==> src/rtl/rm_controller.sv <==
// Instruction register and sequencing FSM for the 16-bit register/ALU datapath.
// Captures an instruction in WAIT and steps the datapath one control set per clock.
module rm_controller (
    input  logic        clk,
    input  logic        rst_n,
    input  logic        s,
    input  logic        load,
    input  logic [15:0] in,
    output logic        w,
    output logic        err,
    output logic [2:0]  readnum,
    output logic [2:0]  writenum,
    output logic [1:0]  vsel,
    output logic        loada,
    output logic        loadb,
    output logic        loadc,
    output logic        loads,
    output logic        write,
    output logic        asel,
    output logic        bsel,
    output logic [1:0]  shift,
    output logic [1:0]  ALUop,
    output logic [15:0] sximm5,
    output logic [15:0] sximm8
);

    typedef enum logic [2:0] {
        S_WAIT      = 3'd0,
        S_DECODE    = 3'd1,
        S_WRITE_IMM = 3'd2,
        S_GET_A     = 3'd3,
        S_GET_B     = 3'd4,
        S_OP        = 3'd5,
        S_WRITE_C   = 3'd6
    } state_t;

    state_t      state_q, state_d;
    logic [15:0] ir_q, ir_d;

    logic [2:0] opcode, rn, rd, rm;
    logic [1:0] op, sh;
    logic       is_mov_imm, is_mov_reg, is_alu, is_cmp, needs_a, supported;

    assign opcode = ir_q[15:13];
    assign op     = ir_q[12:11];
    assign rn     = ir_q[10:8];
    assign rd     = ir_q[7:5];
    assign sh     = ir_q[4:3];
    assign rm     = ir_q[2:0];

    assign is_mov_imm = (opcode == 3'b110) && (op == 2'b10);
    assign is_mov_reg = (opcode == 3'b110) && (op == 2'b00);
    assign is_alu     = (opcode == 3'b101);
    assign is_cmp     = is_alu && (op == 2'b01);
    // MVN (op=11) has no Rn operand; ADD, CMP and AND read both registers.
    assign needs_a    = is_alu && (op != 2'b11);
    assign supported  = is_mov_imm || is_mov_reg || is_alu;

    assign sximm5 = {{11{ir_q[4]}}, ir_q[4:0]};
    assign sximm8 = {{8{ir_q[7]}}, ir_q[7:0]};

    always_ff @(posedge clk or negedge rst_n) begin
        if (!rst_n) begin
            state_q <= S_WAIT;
            ir_q    <= 16'h0000;
        end else begin
            state_q <= state_d;
            ir_q    <= ir_d;
        end
    end

    always_comb begin
        state_d = state_q;
        ir_d    = ir_q;
        case (state_q)
            S_WAIT: begin
                if (load) ir_d = in;
                if (s)    state_d = S_DECODE;
            end
            S_DECODE: begin
                if (is_mov_imm)      state_d = S_WRITE_IMM;
                else if (needs_a)    state_d = S_GET_A;
                else if (supported)  state_d = S_GET_B;
                else                 state_d = S_WAIT;
            end
            S_WRITE_IMM: state_d = S_WAIT;
            S_GET_A:     state_d = S_GET_B;
            S_GET_B:     state_d = S_OP;
            S_OP:        state_d = is_cmp ? S_WAIT : S_WRITE_C;
            S_WRITE_C:   state_d = S_WAIT;
            default:     state_d = S_WAIT;
        endcase
    end

    // Moore outputs: everything derives from the registered state and IR.
    always_comb begin
        w        = 1'b0;
        err      = 1'b0;
        readnum  = 3'd0;
        writenum = 3'd0;
        vsel     = 2'b00;
        loada    = 1'b0;
        loadb    = 1'b0;
        loadc    = 1'b0;
        loads    = 1'b0;
        write    = 1'b0;
        asel     = 1'b0;
        bsel     = 1'b0;
        shift    = 2'b00;
        ALUop    = 2'b00;
        case (state_q)
            S_WAIT:   w = 1'b1;
            S_DECODE: err = !supported;
            S_WRITE_IMM: begin
                writenum = rn;
                vsel     = 2'b10;
                write    = 1'b1;
            end
            S_GET_A: begin
                readnum = rn;
                loada   = 1'b1;
            end
            S_GET_B: begin
                readnum = rm;
                loadb   = 1'b1;
            end
            S_OP: begin
                shift = sh;
                if (is_mov_reg) begin
                    asel  = 1'b1;
                    ALUop = 2'b00;
                end else begin
                    ALUop = op;
                end
                if (is_cmp) loads = 1'b1;
                else        loadc = 1'b1;
            end
            S_WRITE_C: begin
                writenum = rd;
                vsel     = 2'b00;
                write    = 1'b1;
            end
            default: ;
        endcase
    end

endmodule
==> config.mk <==
export PLATFORM = ihp-sg13g2
export DESIGN_NAME = rm_controller
export DESIGN_NICKNAME = d
export VERILOG_FILES = /design/src/rtl/rm_controller.sv
export SDC_FILE = /design/constraint.sdc
export NUM_CORES = 1
export LEC_CHECK = 0
export ABC_AREA = 1
export BUFFER_PORTS_ARGS = -buffer_cell sg13g2_buf_2
export CAP_MARGIN = 30
export CORE_ASPECT_RATIO = 1.2
export CORE_MARGIN = 20
export CORE_UTILIZATION = 41
export DETAILED_ROUTE_END_ITERATION = 6
export PLACE_DENSITY = 0.77
export SYNTH_ARGS = -nofsm -noshare
export SYNTH_HDL_FRONTEND = slang
export SYNTH_SLANG_ARGS = --single-unit
==> constraint.sdc <==
create_clock -name clk -period 0.8 [get_ports clk]
set_input_delay 0.12 -clock clk [delete_from_list [all_inputs] [get_ports clk]]
set_output_delay 0.12 -clock clk [all_outputs]
set_load 0.1 [all_outputs]
==> ihp-sg13g2_excerpts/config.mk <==
# Excerpt of ihp-sg13g2/config.mk
# A value set with ?= is a default, which the design's own settings replace.
export DONT_USE_CELLS += \
sg13g2_lgcp_1 \
sg13g2_sighold \
sg13g2_slgcp_1 \
sg13g2_dfrbp_2
export CORE_MARGIN ?= 17.5
export PLACE_DENSITY ?= 0.65
export MIN_ROUTING_LAYER    ?= Metal2
export MAX_ROUTING_LAYER    ?= Metal5
==> ihp-sg13g2_excerpts/tech.lef <==
# Excerpt of ihp-sg13g2/lef/sg13g2_tech.lef
LAYER Metal2
  TYPE ROUTING ;
  DIRECTION VERTICAL ;
  PITCH 0.48 ;
  WIDTH 0.20 ;
END Metal2
LAYER Metal3
  TYPE ROUTING ;
  DIRECTION HORIZONTAL ;
  PITCH 0.42 ;
  WIDTH 0.20 ;
END Metal3
LAYER Metal4
  TYPE ROUTING ;
  DIRECTION VERTICAL ;
  PITCH 0.48 ;
  WIDTH 0.20 ;
END Metal4
LAYER Metal5
  TYPE ROUTING ;
  DIRECTION HORIZONTAL ;
  PITCH 0.42 ;
  WIDTH 0.20 ;
END Metal5
# Excerpt of ihp-sg13g2/lef/sg13g2_stdcell.lef
SITE CoreSite
  CLASS CORE ;
  SIZE 0.48 BY 3.78 ;
END CoreSite
==> ihp-sg13g2_excerpts/setRC.tcl <==
# Excerpt of ihp-sg13g2/setRC.tcl
# Resistance in kohm and capacitance in pF, per um of wire. Final timing uses extracted values instead.
set_layer_rc -layer Metal2 -resistance 2.53519E-03 -capacitance 1.69121E-04
set_layer_rc -layer Metal3 -resistance 1.54329E-03 -capacitance 1.82832E-04
set_layer_rc -layer Metal4 -resistance 6.31424E-04 -capacitance 1.66454E-04
set_layer_rc -layer Metal5 -resistance 6.84051E-04 -capacitance 8.57431E-05
set_wire_rc -signal -resistance 2.07259E-03 -capacitance 1.73072E-04
set_wire_rc -clock -resistance 2.48603E-03 -capacitance 1.44812E-04
==> ihp-sg13g2_excerpts/cells.lib <==
/* An excerpt, not the whole library; the values are those that the flow read. Cells: for some kinds
   of gate, the type with the most instances after synthesis of run 1. Some cells of the worst setup
   path after synthesis of run 1 are included. Delay tables are given for some arcs of that path,
   cut to the rows and columns near its slews and loads. Other cells, attributes and tables are
   omitted. */
/* ihp-sg13g2/lib/sg13g2_stdcell_typ_1p20V_25C.lib */
library (sg13g2_stdcell_typ_1p20V_25C) {
  delay_model : table_lookup;
  capacitive_load_unit (1,pf);
  leakage_power_unit : "1pW";
  time_unit : "1ns";
  voltage_unit : "1V";
  input_threshold_pct_fall : 50;
  input_threshold_pct_rise : 50;
  nom_temperature : 25;
  nom_voltage : 1.2;
  output_threshold_pct_fall : 50;
  output_threshold_pct_rise : 50;
  slew_lower_threshold_pct_fall : 20;
  slew_lower_threshold_pct_rise : 20;
  slew_upper_threshold_pct_fall : 80;
  slew_upper_threshold_pct_rise : 80;
  operating_conditions (sg13g2_stdcell_typ_1p20V_25C) {
    process : 1;
    temperature : 25;
    voltage : 1.2;
  }
  lu_table_template (TIMING_DELAY_7x7ds1) {
    variable_1 : input_net_transition;
    variable_2 : total_output_net_capacitance;
  }
  cell (sg13g2_buf_1) {
    area : 7.2576;
    cell_leakage_power : 110.317;
    pin (X) {
      direction : "output";
      function : "A";
      max_capacitance : 0.3;
    }
    pin (A) {
      direction : "input";
      capacitance : 0.00226339;
      rise_capacitance : 0.00229273;
      fall_capacitance : 0.00223405;
    }
  }
  cell (sg13g2_dfrbpq_1) {
    area : 48.9888;
    pin (Q) {
      direction : "output";
      function : "IQ";
      max_capacitance : 0.3;
      timing () {
        related_pin : "CLK";
        timing_sense : non_unate;
        timing_type : rising_edge;
        cell_rise (TIMING_DELAY_7x7ds1) {
          index_1 ("0.0186, 0.0966");
          index_2 ("0.001, 0.0234");
          values ( \
            "0.156312, 0.221556", \
            "0.193883, 0.259702" \
          );
        }
      }
    }
    pin (CLK) {
      direction : "input";
      capacitance : 0.00276968;
      rise_capacitance : 0.00296935;
      fall_capacitance : 0.00253673;
    }
    pin (D) {
      direction : "input";
      capacitance : 0.00141962;
      rise_capacitance : 0.00140953;
      fall_capacitance : 0.00142972;
    }
    pin (RESET_B) {
      direction : "input";
      capacitance : 0.00508666;
      rise_capacitance : 0.00509659;
      fall_capacitance : 0.00507838;
    }
    ff (IQ,IQN) {
      clear : "RESET_B'";
      clocked_on : "CLK";
      next_state : "D";
    }
  }
  cell (sg13g2_inv_1) {
    area : 5.4432;
    cell_leakage_power : 63.0032;
    pin (Y) {
      direction : "output";
      function : "!(A)";
      max_capacitance : 0.3;
      timing () {
        related_pin : "A";
        timing_sense : negative_unate;
        timing_type : combinational;
        cell_fall (TIMING_DELAY_7x7ds1) {
          index_1 ("0.0186, 0.0966");
          index_2 ("0.001, 0.0234");
          values ( \
            "0.0198838, 0.0721482", \
            "0.0396842, 0.11785" \
          );
        }
      }
    }
    pin (A) {
      direction : "input";
      capacitance : 0.00286745;
      rise_capacitance : 0.0029192;
      fall_capacitance : 0.00281571;
    }
  }
  cell (sg13g2_nand2_1) {
    area : 7.2576;
    cell_leakage_power : 81.2456;
    pin (Y) {
      direction : "output";
      function : "!(A*B)";
      max_capacitance : 0.3;
      timing () {
        related_pin : "A";
        timing_sense : negative_unate;
        timing_type : combinational;
        cell_fall (TIMING_DELAY_7x7ds1) {
          index_1 ("0.6408, 1.263, 2.5074");
          index_2 ("0.001, 0.0234");
          values ( \
            "0.108238, 0.339725", \
            "0.142924, 0.458353", \
            "0.191579, 0.617376" \
          );
        }
      }
    }
    pin (A) {
      direction : "input";
      capacitance : 0.00288593;
      rise_capacitance : 0.00292764;
      fall_capacitance : 0.00284422;
    }
    pin (B) {
      direction : "input";
      capacitance : 0.00297812;
      rise_capacitance : 0.00309603;
      fall_capacitance : 0.0028602;
    }
  }
  cell (sg13g2_nor2_1) {
    area : 7.2576;
    pin (Y) {
      direction : "output";
      function : "!(A+B)";
      max_capacitance : 0.3;
      timing () {
        related_pin : "B";
        timing_sense : negative_unate;
        timing_type : combinational;
        cell_rise (TIMING_DELAY_7x7ds1) {
          index_1 ("0.0186, 0.0966");
          index_2 ("0.039, 0.0648, 0.108");
          values ( \
            "0.257977, 0.406183, 0.654438", \
            "0.293381, 0.442158, 0.690831" \
          );
        }
      }
    }
    pin (A) {
      direction : "input";
      capacitance : 0.00304068;
      rise_capacitance : 0.00301218;
      fall_capacitance : 0.00306918;
    }
    pin (B) {
      direction : "input";
      capacitance : 0.00291906;
      rise_capacitance : 0.00299277;
      fall_capacitance : 0.00284534;
    }
  }
  cell (sg13g2_o21ai_1) {
    area : 9.072;
    pin (Y) {
      direction : "output";
      function : "!((A1+A2)*B1)";
      max_capacitance : 0.3;
      timing () {
        related_pin : "A2";
        timing_sense : negative_unate;
        timing_type : combinational;
        cell_rise (TIMING_DELAY_7x7ds1) {
          index_1 ("0.0966, 0.174, 0.3294, 0.6408");
          index_2 ("0.0648, 0.108");
          values ( \
            "0.537206, 0.834034", \
            "0.572486, 0.869307", \
            "0.646014, 0.942668", \
            "0.787454, 1.09313" \
          );
        }
      }
    }
    pin (A1) {
      direction : "input";
      capacitance : 0.00337155;
      rise_capacitance : 0.00346418;
      fall_capacitance : 0.00327892;
    }
    pin (A2) {
      direction : "input";
      capacitance : 0.0033406;
      rise_capacitance : 0.00352754;
      fall_capacitance : 0.00315366;
    }
    pin (B1) {
      direction : "input";
      capacitance : 0.00320963;
      rise_capacitance : 0.00329962;
      fall_capacitance : 0.00311964;
    }
  }
}
* Word level (Yosys, flattened, before mapping)
Index checks and enable logic that the tools add are counted.
** Storage, ports and cells
- Output and inout port bits :: 53
- Flip-flop bits (word level) :: 19
** Operators by class
- Eq/ne operators :: 12
- Reduce and logical (&&, ||, !) cells :: 11
- Mux-type cells :: 23
** Operators with widths (count)
- == test 3 bit, second input constant :: 5
- 2-to-1 mux 3 bit :: 5
- one-hot mux 3 bit (5 select lines) :: 1
- one-hot mux 3 bit (2 select lines) :: 2
- 2-to-1 mux 1 bit :: 11
- 2-to-1 mux 2 bit :: 4
- == test 3 x 2 -> 1 bit, second input constant :: 2
- logical AND 1 bit :: 4
- != test 2 bit, second input constant :: 2
- == test 3 x 1 -> 1 bit, second input constant :: 1
- logical NOT 3 bit :: 1
- == test 2 x 1 -> 1 bit, second input constant :: 1
- == test 2 bit, second input constant :: 1
- logical NOT 2 bit :: 1
- logical OR 1 bit :: 2
- AND reduction 2 bit :: 1
- OR reduction 2 bit :: 1
- logical NOT 1 bit :: 1

* Logic depth before layout (Yosys ltp)
Gate-level depths: netlist of run 1.
- Depth in word-level cells :: 8
- Depth in mapped cells :: 7
- Gate-level depth less buffers :: 6

* Worst setup path after synthesis of run 1
OpenSTA, ideal clock, no wires.
- Path type :: flip-flop to output port
- Start point :: register state_q[1]
- End point :: output writenum[0]
- Data required time :: 680 ps
- Stages on the path, launching flop included :: 5
- Setup slack :: -1236 ps
- Arrival time :: 1916 ps
- Path through :: dfrbpq_1 inv_1 nor2_1 nand2_1 o21ai_1
** Between the ends
- Longest elaborated chain between the ends :: 2
** Ends and longest elaborated chain
- start, declared :: line 37 : state_t state_q, state_d;
- start signal, assigned :: line 67 : state_q <= state_d;
- == test 3 bit / == test 3 x 2 -> 1 bit (equally long branches) :: line 111 : case (state_q)
- one-hot mux 3 bit (2 select lines) * :: line 111
- end, declared :: line 12 : output logic [2:0] writenum,
Every way passes the cells marked *; elsewhere a longest branch is shown, timed or not.

* Final worst setup path of run 1
- Start point :: register state_q[1]
- End point :: output readnum[1]
** Between the ends
- Longest elaborated chain between the ends :: 2
** Ends and longest elaborated chain
- == test 3 bit / == test 3 x 2 -> 1 bit (equally long branches) :: line 111
- one-hot mux 3 bit (2 select lines) * :: line 111
- end, declared :: line 11 : output logic [2:0] readnum,
Marks and branches as above.

* The excerpt's cells in the synthesized netlist of run 1
** Instances and area
- buf_1 :: count 34, area of all instances 246.8 um^2
- nand2_1 :: count 29, area of all instances 210.5 um^2
- inv_1 :: count 25, area of all instances 136.1 um^2
- dfrbpq_1 :: count 19, area of all instances 930.8 um^2
- nor2_1 :: count 18, area of all instances 130.6 um^2
- o21ai_1 :: count 12, area of all instances 108.9 um^2
- types not in the excerpt (10) :: count 34, area of all instances 330.2 um^2
- all cells :: count 171, area of all instances 2093.8 um^2

* Worst setup path after synthesis of run 1, arc by arc
OpenSTA, ideal clock, no wires.
** Start of the path
- Path type :: flip-flop to output port
- Launch clock arrival :: 0.0000 ns
** Arcs
- dfrbpq_1 :: pins CLK -> Q, transitions rise -> rise, input slew 0.0000 ns, fanout 5, output load 0.0177 pF, arc delay 0.1959 ns, arrival at the output 0.1959 ns
- inv_1 :: pins A -> Y, transitions rise -> fall, input slew 0.0813 ns, fanout 2, output load 0.0057 pF, arc delay 0.0510 ns, arrival at the output 0.2470 ns
- nor2_1 :: pins B -> Y, transitions fall -> rise, input slew 0.0355 ns, fanout 2, output load 0.1029 pF, arc delay 0.6332 ns, arrival at the output 0.8801 ns
- nand2_1 :: pins A -> Y, transitions rise -> fall, input slew 0.8457 ns, fanout 3, output load 0.0095 pF, arc delay 0.2175 ns, arrival at the output 1.0977 ns
- o21ai_1 :: pins A2 -> Y, transitions fall -> rise, input slew 0.1832 ns, fanout 1, output load 0.1000 pF, arc delay 0.8187 ns, arrival at the output 1.9164 ns
** At the end point
- Arrival time :: 1.9164 ns
- Data required time :: 0.6800 ns
- Setup slack :: -1.2364 ns

==> flow_summary.yaml, run 1 <==
final_layout:
  stdcell_count: 267
  layout-drive-gt1-share_pct: 60.7
  final_nets: 288
  n_antenna_cell: 0
  final_common_cell: "buf_2"
  stdcell_area_um2: 4450
  fillCellCount: 116
  mostFrequentLayoutCells: "42 x buf_2, 34 x buf_8, 27 x buf_1"
  area_delta_synth_final_pct: 113
power_and_ir_drop:
  pwr-share-clk_pct: 4.2
  seqPwrFrac_pct: 19.2
  irDropWorstVdd_v: 0.0248
  leakagePower_uw: 0.105
  power_density_nw_per_um2: 2570
  p_sw_uw: 5900
  switching_share_pct: 51.5
  internal_power_uw: 5550
  p_comb_share_pct: 76.7
routing:
  dr_wl_metal4_um: 813
  first_pass_iters: 4
  wl_metal2_mm: 4.85
  wl_per_cell_um: 33.4
  dr_wl_metal3_mm: 3.23
  antenna_left: 0
  routed_via_density: 5.85
  drc: 0
  first_iter_violations: 83
  routed-via-count: 1561
  drt-total-wl_mm: 8.92
setup_path:
  cp-end-kind: "output pin"
  path_class: "flop to output pin"
  slowest_delay_ns: 0.22
  crit_chain: "buf_2, nand3_1, inv_2, nand2_2, o21ai_1, buf_16"
  critPathTopFamily: "buffers and inverters"
  reg2regPathDepth: 11
  cp_max_fo: 4
  path_buf_inv: 3
  critPathArrivalTime_ns: 1.11
  crit_path_top_delay_cell: "dfrbpq_2"
  r2r-end: "ir_q[12]"
  rrSetupSlack_ns: -0.40
  reg2reg_from: "state_q[1]"
  worstPathRequired_ns: 0.68
  startpoint_type: "flop"
die:
  coreArea_um2: 4900
  taps: 0
  fp.dieW_um: 105
  initial_core_util_pct: 42.7
  ioPinCount: 73
  die_area_um2: 12400
  dieHeight_um: 118
  rows: 20
worst_hold_path:
  hold_path_depth: 3
  holdCritPathClass: "input pin to flop"
  hold_path.startpoint: "in[9]"
  holdPathEnd: "ir_q[9]"
timing:
  rsz0062_at_grt: "yes"
  period_share_pct: 154
  fin_crit_ns: 1.23
  setup_viol: 38
  report.final.slew_viol_count: 0
  drv_fanout: 0
  max-slew-margin-rel_pct: 89.9
  max_freq_mhz: 811
  hold_viol_final: 0
  fin_ws_ns: -0.433
  tightest_slew_ns: 0.253
  finalClockSkew_ns: 0.00496
place:
  placed_cell_area_um2: 3500
  hpwl_mm: 4.86
  portBuffers: 70
  routabilityCongestion: 0.562
  dp_cells: 241
clocking:
  cts-root-buf: "buf_4"
  cts_tree: "built"
  htree_levels: 2
  clkSlewWorstSetupHoldPaths_ns: 0.05
  clk_latency_ns: 0.19
  cts_sinks: 19
  cts_buffers: 5
  postCtsHoldBufs: 0
  clockBufferDepth: 2
global_route:
  grt_start_max_net_pins: 9
  grt_pass1_wl_mm: 11.4
  antenna_found_initial: 0
  grt_util_all_layers_pct: 9.01
  grt_pass1_vias: 1465
  grt.overflow.total: 0
yosys:
  ys_warn_count: 1
  netlist_instances: 171
  ys_types: 16
  synth_area_um2: 2090
  ys_seq_area_share_pct: 44.5
  ys_ff_latch: 19
  syn_area_per_cell_um2: 12.2
outcome:
  status: "finished with violations"
  violations: "negative setup slack"
run:
  cap_violations: 0
-- layer usage --
| metal | up-vias | global-route usage [%] | part of all wire (%) |
|---|---|---|---|
| Metal1 | 696 | - | - |
| Metal3 | 85 | 11.2 | 36 |
| Metal5 | - | 0 | 0.22 |
| Metal2 | 776 | 25.3 | 54 |
| Metal4 | 4 | 1.49 | 9.1 |
-- power groups by stage --
stage	logic [uW]	registers, uW	clock network, uW
final	8780	2190	477
after global routing	9010	2220	510
after CTS	8130	2130	465
after detailed placement	6690	2110	0
after global placement	6600	2100	0
after floorplan	4640	2130	0
-- area by class of cell --
cell class	instances	area, um2	share of cell area (%)
clock buffers	5	72.6	1.63
clock inverters	1	5.44	0.122
inverters	26	169	3.79
multi-input cells	88	889	20.0
flip-flops and latches	19	942	21.1
tie cells	2	14.5	0.326
repair buffers	126	2360	53.0
-- worst max-delay path by stage --
stage / depth (start not counted) / to / start
final: 6 / readnum[1] / state_q[1]
after floorplan: 4 / writenum[0] / state_q[1]
after global routing: 6 / readnum[0] / state_q[1]
after CTS: 5 / readnum[1] / state_q[1]
after global placement: 5 / writenum[2] / state_q[2]
after detailed placement: 5 / writenum[2] / state_q[2]
-- repair_timing --
item	in CTS	in global routing
setup buffers	16	9
setup endpoints to repair	59	60
pin swaps	10	10
resized for setup	88	29
-- sequential cells by signal, indices dropped and copies added (netlist names) --
register  cells
ir_q         16
state_q       3
-- synth_stat cells, drive strengths merged --
master | count | area share (%)
nor2 | 20 | 7.3
tielo | 1 | 0.35
buf | 37 | 14
nand3 | 3 | 1.3
a21oi | 13 | 5.6
o21ai | 12 | 5.2
and3 | 1 | 0.61
nand2 | 30 | 11
dfrbpq | 19 | 44
nor2b | 3 | 1.3
nor3 | 6 | 2.6
inv | 26 | 6.8
-- stage by stage --
step | hold WS, ns | setup WS [ns] | power (uW) | setup TNS, ns | utilization (%)
floorplan | 0.217 | -0.811 | 6770 | -11.58 | -
global placement | 0.295 | -0.0968 | 8700 | -2.10 | 71.5
detailed placement | 0.295 | -0.128 | 8800 | -2.82 | 71.5
CTS | 0.0922 | -0.320 | 10700 | -8.89 | 86.8
global route | 0.0961 | -0.505 | 11700 | -15.10 | 90.9
finish | 0.0991 | -0.433 | 11400 | -13.37 | 90.9
-- worst register-to-register path, stage delays in order, from the launching register on --
cell,delay [ns]
dfrbpq_2,0.22
buf_1,0.09
nor2_2,0.08
buf_1,0.09
buf_2,0.08
inv_2,0.03
nor2_2,0.08
nand2_2,0.09
buf_8,0.12
buf_16,0.08
nor2_2,0.06
a21oi_1,0.04
-- cells by family (layout without fill, tap and decap cells) --
family | Yosys count | count (layout) | share of synthesized area (%)
AND/OR/NAND/NOR | 63 | 63 | 23.7
buffers and inverters | 63 | 158 | 20.7
flip-flops | 19 | 19 | 44.5
AO/OA/AOI/OAI | 25 | 25 | 10.8
other | 1 | 2 | 0.347
Note: power is estimated with default switching activity, not from simulation.
==> inputs of run 2 (changes only) <==
--- a/config.mk
+++ b/config.mk
@@ -14,4 +14,5 @@
 export DETAILED_ROUTE_END_ITERATION = 6
 export PLACE_DENSITY = 0.77
+export SETUP_SLACK_MARGIN = 0.15
 export SYNTH_ARGS = -nofsm -noshare
 export SYNTH_HDL_FRONTEND = slang
==> constraint.sdc (replaced) <==
create_clock -name clk -period 0.8 [get_ports clk]
set_input_delay 0.12 -clock clk [delete_from_list [all_inputs] [get_ports clk]]
set_output_delay 0.12 -clock clk [all_outputs]
set_load 0.005 [all_outputs]
==> run 2 against run 1 <==
  * The run still ends with negative setup slack unresolved
  * Core utilization is 19 points lower
  * Sequential power hardly changed
  * Non-clock buffer count is 19 lower
  * Critical endpoint is now writenum[2]
  * Clock power is 1% higher
  * Largest cell class unchanged
  * Critical path depth is 1 lower
  * Cell area is 21% lower
  * Total power is 47% lower
  * Wire length is 33% lower
==> flow_summary.yaml, run 2 (synthesis gave the netlist of run 1 again) <==
timing:
  fin_crit_ns: 1.02
  tightest_slew_ns: 0.177
  hold_viol_final: 0
  rsz0062_at_grt: "yes"
  max_freq_mhz: 984
  fin_setup_tns_ns: -5.60
  report.final.slew_viol_count: 0
  finalClockSkew_ns: 0.00367
  max-slew-margin-rel_pct: 92.9
  drv_fanout: 0
  setup_viol: 37
  period_share_pct: 127
  fin_ws_ns: -0.216
clocking:
  clockBufferDepth: 2
  cts-root-buf: "buf_4"
  htree_levels: 2
  cts_sinks: 19
  cts_buffers: 5
  clkSlewWorstSetupHoldPaths_ns: 0.04
  clk_latency_ns: 0.19
  cts_tree: "built"
run:
  cap_violations: 0
worst_hold_path:
  hold_path_depth: 3
  holdPathEnd: "ir_q[11]"
  hold_path.startpoint: "in[11]"
  holdCritPathClass: "input pin to flop"
final_layout:
  area.sequential_um2: 943
  top_register: "ir_q"
  stdcell_area_um2: 3500
  final_common_cell: "buf_2"
  layout-drive-gt1-share_pct: 58.0
  final_nets: 269
  fillCellCount: 214
  finish.utilization_pct: 71.5
  largest_reg_flops: 16
  area_delta_synth_final_pct: 67.3
  n_antenna_cell: 0
  multi_input_area_um2: 873
  largestRegisters: "ir_q (16), state_q (3)"
  mostFrequentLayoutCells: "60 x buf_2, 26 x buf_8, 21 x inv_1"
setup_path:
  rrSetupSlack_ns: -0.18
  r2r-end: "ir_q[12]"
  path_class: "flop to output pin"
  worstPathRequired_ns: 0.68
  reg2reg_from: "state_q[2]"
  startpoint_type: "flop"
  cp-end-kind: "output pin"
  reg2regPathDepth: 9
  cp_max_fo: 4
  critPathArrivalTime_ns: 0.90
routing:
  wl_per_cell_um: 23.8
  routed-via-count: 1237
  first_iter_violations: 95
  routed_via_density: 4.95
  antenna_left: 0
  drt-total-wl_mm: 5.96
  first_pass_iters: 4
  drc: 0
power_and_ir_drop:
  irDropWorstVdd_v: 0.0145
  power_density_nw_per_um2: 1750
  power_uw: 6120
  leakagePower_uw: 0.128
die:
  rows: 20
  fp.dieW_um: 105
  coreArea_um2: 4900
  die_area_um2: 12400
  taps: 0
  initial_core_util_pct: 42.7
  ioPinCount: 73
  dieHeight_um: 118
global_route:
  grt_util_all_layers_pct: 6.54
  grt_pass1_wl_mm: 8.50
  antenna_found_initial: 0
  grt.overflow.total: 0
  grt_start_max_net_pins: 9
  grt_pass1_vias: 1224
outcome:
  violations: "negative setup slack"
  status: "finished with violations"
place:
  routabilityCongestion: 0.513
  placed_cell_area_um2: 2630
  portBuffers: 70
  hpwl_mm: 4.22
run 2: what timing repair did:
action	4_1_cts	5_1_grt
setup buffers	11	6
hold buffers	0	0
resized for setup	60	25
pin swaps	5	8
setup endpoints to repair	59	61
run 2: metal layers:
metal   wire length (um)  GRT usage (%)
Metal5                 0              0
Metal4               184          0.550
Metal3              1910           7.52
Metal2              3870           19.8
run 2: worst max path at each step:
stage	from	to	slack, ns	cells after the start
finish	state_q[2]	writenum[2]	-0.22	5
global route	state_q[2]	readnum[2]	-0.28	6
CTS	state_q[2]	readnum[2]	-0.16	6
detailed placement	state_q[0]	ir_q[14]	-0.07	7
global placement	state_q[0]	ir_q[14]	-0.01	7
floorplan	state_q[0]	ir_q[11]	0.05	7
run 2: power breakdown:
part / internal [uW] / total, uW / switching, uW
clock network: 261 / 483 / 221
registers: 1920 / 2210 / 288
logic: 2070 / 3430 / 1360
run 2: final cells by class:
| cell class | count | area share, % |
|---|---|---|
| clock buffers | 7 | 2.49 |
| clock inverters | 1 | 0.155 |
| inverters | 26 | 4.45 |
| multi-input cells | 88 | 24.9 |
| flip-flops and latches | 19 | 26.9 |
| tie cells | 2 | 0.414 |
| repair buffers | 107 | 40.7 |
run 2: critical path, stage by stage, from the launching register on:
cell	delay, ns
dfrbpq_2	0.21
buf_2	0.08
nor3_2	0.17
nand2_1	0.10
o21ai_1	0.05
buf_2	0.10
run 2: metrics by stage:
stage               hold slack, ns  instances  setup slack (ns)
floorplan                    0.217        172            0.0453
global placement             0.292        225           -0.0131
detailed placement           0.295        225           -0.0662
CTS                         0.0910        244            -0.159
global route                0.0851        250            -0.282
finish                      0.0979        250            -0.216
==> inputs of run 3 (changes only) <==
Settings changed: CORE_ASPECT_RATIO 1.2 to not set, CORE_MARGIN 20 to 30, CORE_UTILIZATION 41 to 46, PLACE_DENSITY 0.77 to 0.81, TNS_END_PERCENT set to 20.
Clock period 0.8 ns to 1 ns, I/O delays scaled along.
==> run 3 against run 2 <==
  * The run still ends with negative setup slack unresolved
  * Total power decreased by 38%
  * Combinational power decreased by 47%
  * Die area increased by 31%
  * Register-to-register slack improved by 0.15 ns
  * Critical endpoint is now state_q[2]
==> flow_summary.yaml, run 3 (synthesis gave the netlist of run 1 again) <==
clocking:
  clockBufferDepth: 2
  clkSlewWorstSetupHoldPaths_ns: 0.06
  cts_sinks: 19
  clk_latency_ns: 0.19
  cts_tree: "built"
  postCtsHoldBufs: 0
  htree_levels: 2
  cts_buffers: 5
  cts-root-buf: "buf_2"
setup_path:
  cp-end-kind: "flop"
  startpoint_type: "flop"
  cp_max_fo: 5
  path_class: "flop to flop"
  critPathArrivalTime_ns: 1.11
  worstPathRequired_ns: 1.07
global_route:
  antenna_found_initial: 0
  grt.overflow.total: 0
  grt_start_max_net_pins: 9
  grt_util_all_layers_pct: 5.06
  grt_pass1_wl_mm: 8.55
  grt_pass1_vias: 1148
final_layout:
  fillCellCount: 211
  multi_input_area_um2: 849
  n_antenna_cell: 0
  layout-drive-gt1-share_pct: 55.6
  largestRegisters: "ir_q (16), state_q (3)"
  area.sequential_um2: 940
  final_nets: 253
  stdcell_area_um2: 2890
  final_common_cell: "buf_2"
  top_register: "ir_q"
  mostFrequentLayoutCells: "80 x buf_2, 22 x nand2_1, 20 x inv_1"
  stdcell_count: 232
  area_delta_synth_final_pct: 38.0
  largest_reg_flops: 16
timing:
  fin_ws_ns: -0.0341
  finalClockSkew_ns: 0.00444
  setup_viol: 9
  rsz0062_at_grt: "yes"
  holdWs_ns: 0.128
  hold_viol_final: 0
  fin_crit_ns: 1.03
  drv_fanout: 0
  max-slew-margin-rel_pct: 92.4
  report.final.slew_viol_count: 0
  period_share_pct: 103
  max_freq_mhz: 967
  tightest_slew_ns: 0.189
die:
  die_area_um2: 16200
  taps: 0
  ioPinCount: 73
  initial_core_util_pct: 48.5
  coreArea_um2: 4320
  fp.dieW_um: 127
  rows: 17
  dieHeight_um: 127
routing:
  dr_wl_metal3_mm: 2.48
  drt-total-wl_mm: 6.05
  first_pass_iters: 4
  wl_metal2_mm: 3.46
  routed_via_density: 4.99
  first_iter_violations: 87
  routed-via-count: 1158
  drc: 0
  dr_wl_metal4_um: 105
  antenna_left: 0
  top_layer: "Metal4"
  wl_per_cell_um: 26.1
power_and_ir_drop:
  leakagePower_uw: 0.112
  irDropWorstVdd_v: 0.0165
  power_uw: 3820
  power_density_nw_per_um2: 1320
place:
  dp_cells: 215
  hpwl_mm: 4.82
  portBuffers: 70
  routabilityCongestion: 0.566
  placed_cell_area_um2: 2520
worst_hold_path:
  holdCritPathClass: "input pin to flop"
run:
  cap_violations: 0
outcome:
  status: "finished with violations"
  violations: "negative setup slack"
==> run 3: cell types whose count changed in the layout (fill, tap and decap cells not counted), sizes merged <==
cell | previous run | this run
buf | 114 | 96
==> run 3: path summary, 6_finish.rpt <==
check	start	to	slack (ns)	cells past startpoint
worst max-delay path	state_q[0]	state_q[2]	-0.03	9
worst min-delay path	in[4]	ir_q[4]	0.13	3
worst max register to register	state_q[0]	state_q[2]	-0.03	9
worst min register to register	ir_q[10]	ir_q[10]	0.31	2
max in group asynchronous	rst_n	ir_q[9]	0.55	2
min in group asynchronous	rst_n	state_q[0]	0.21	1
==> run 3: per-layer routing <==
metal / vias up / track usage [%]
Metal5: - / 0
Metal4: 0 / 0.0859
Metal3: 22 / 7.46
Metal1: 625 / -
Metal2: 511 / 13.4
==> run 3: cell type report <==
class,instances,area share [%]
sequential,19,32.5
timing repair buffer,91,30.4
multi-input combinational,88,29.4
inverter,26,5.46
clock buffer,5,1.57
tie,2,0.502
clock inverter,1,0.188
==> run 3: worst max-delay path, cell delays in order (launching register included) <==
cell	delay [ns]
dfrbpq_2	0.24
inv_4	0.04
nor3_2	0.13
buf_2	0.12
buf_1	0.07
buf_2	0.07
buf_1	0.07
buf_1	0.07
a21oi_1	0.06
nand2_1	0.04
==> run 3: repair_timing <==
item | in CTS | in global routing
resized for setup | 44 | 10
cloned | 0 | 0
pin swaps | 20 | 21
endpoints found under the setup margin | 41 | 44
setup buffers | 10 | 1
endpoints found under the hold margin | 0 | 0
==> run 3: through the flow <==
step                      util, %  setup TNS [ns]  worst slack (ns)
after floorplan                 -               0             0.214
after global routing         66.9           -1.65           -0.0938
final                        66.9          -0.126           -0.0341
after global placement       58.4               0             0.118
after detailed placement     58.4               0            0.0929
after CTS                    66.1         -0.0257          -0.00834
==> run 3: report_power, final <==
part	total [uW]	switching, uW	internal (uW)
Sequential	1740	217	1520
Clock	257	155	102
Combinational	1820	928	893
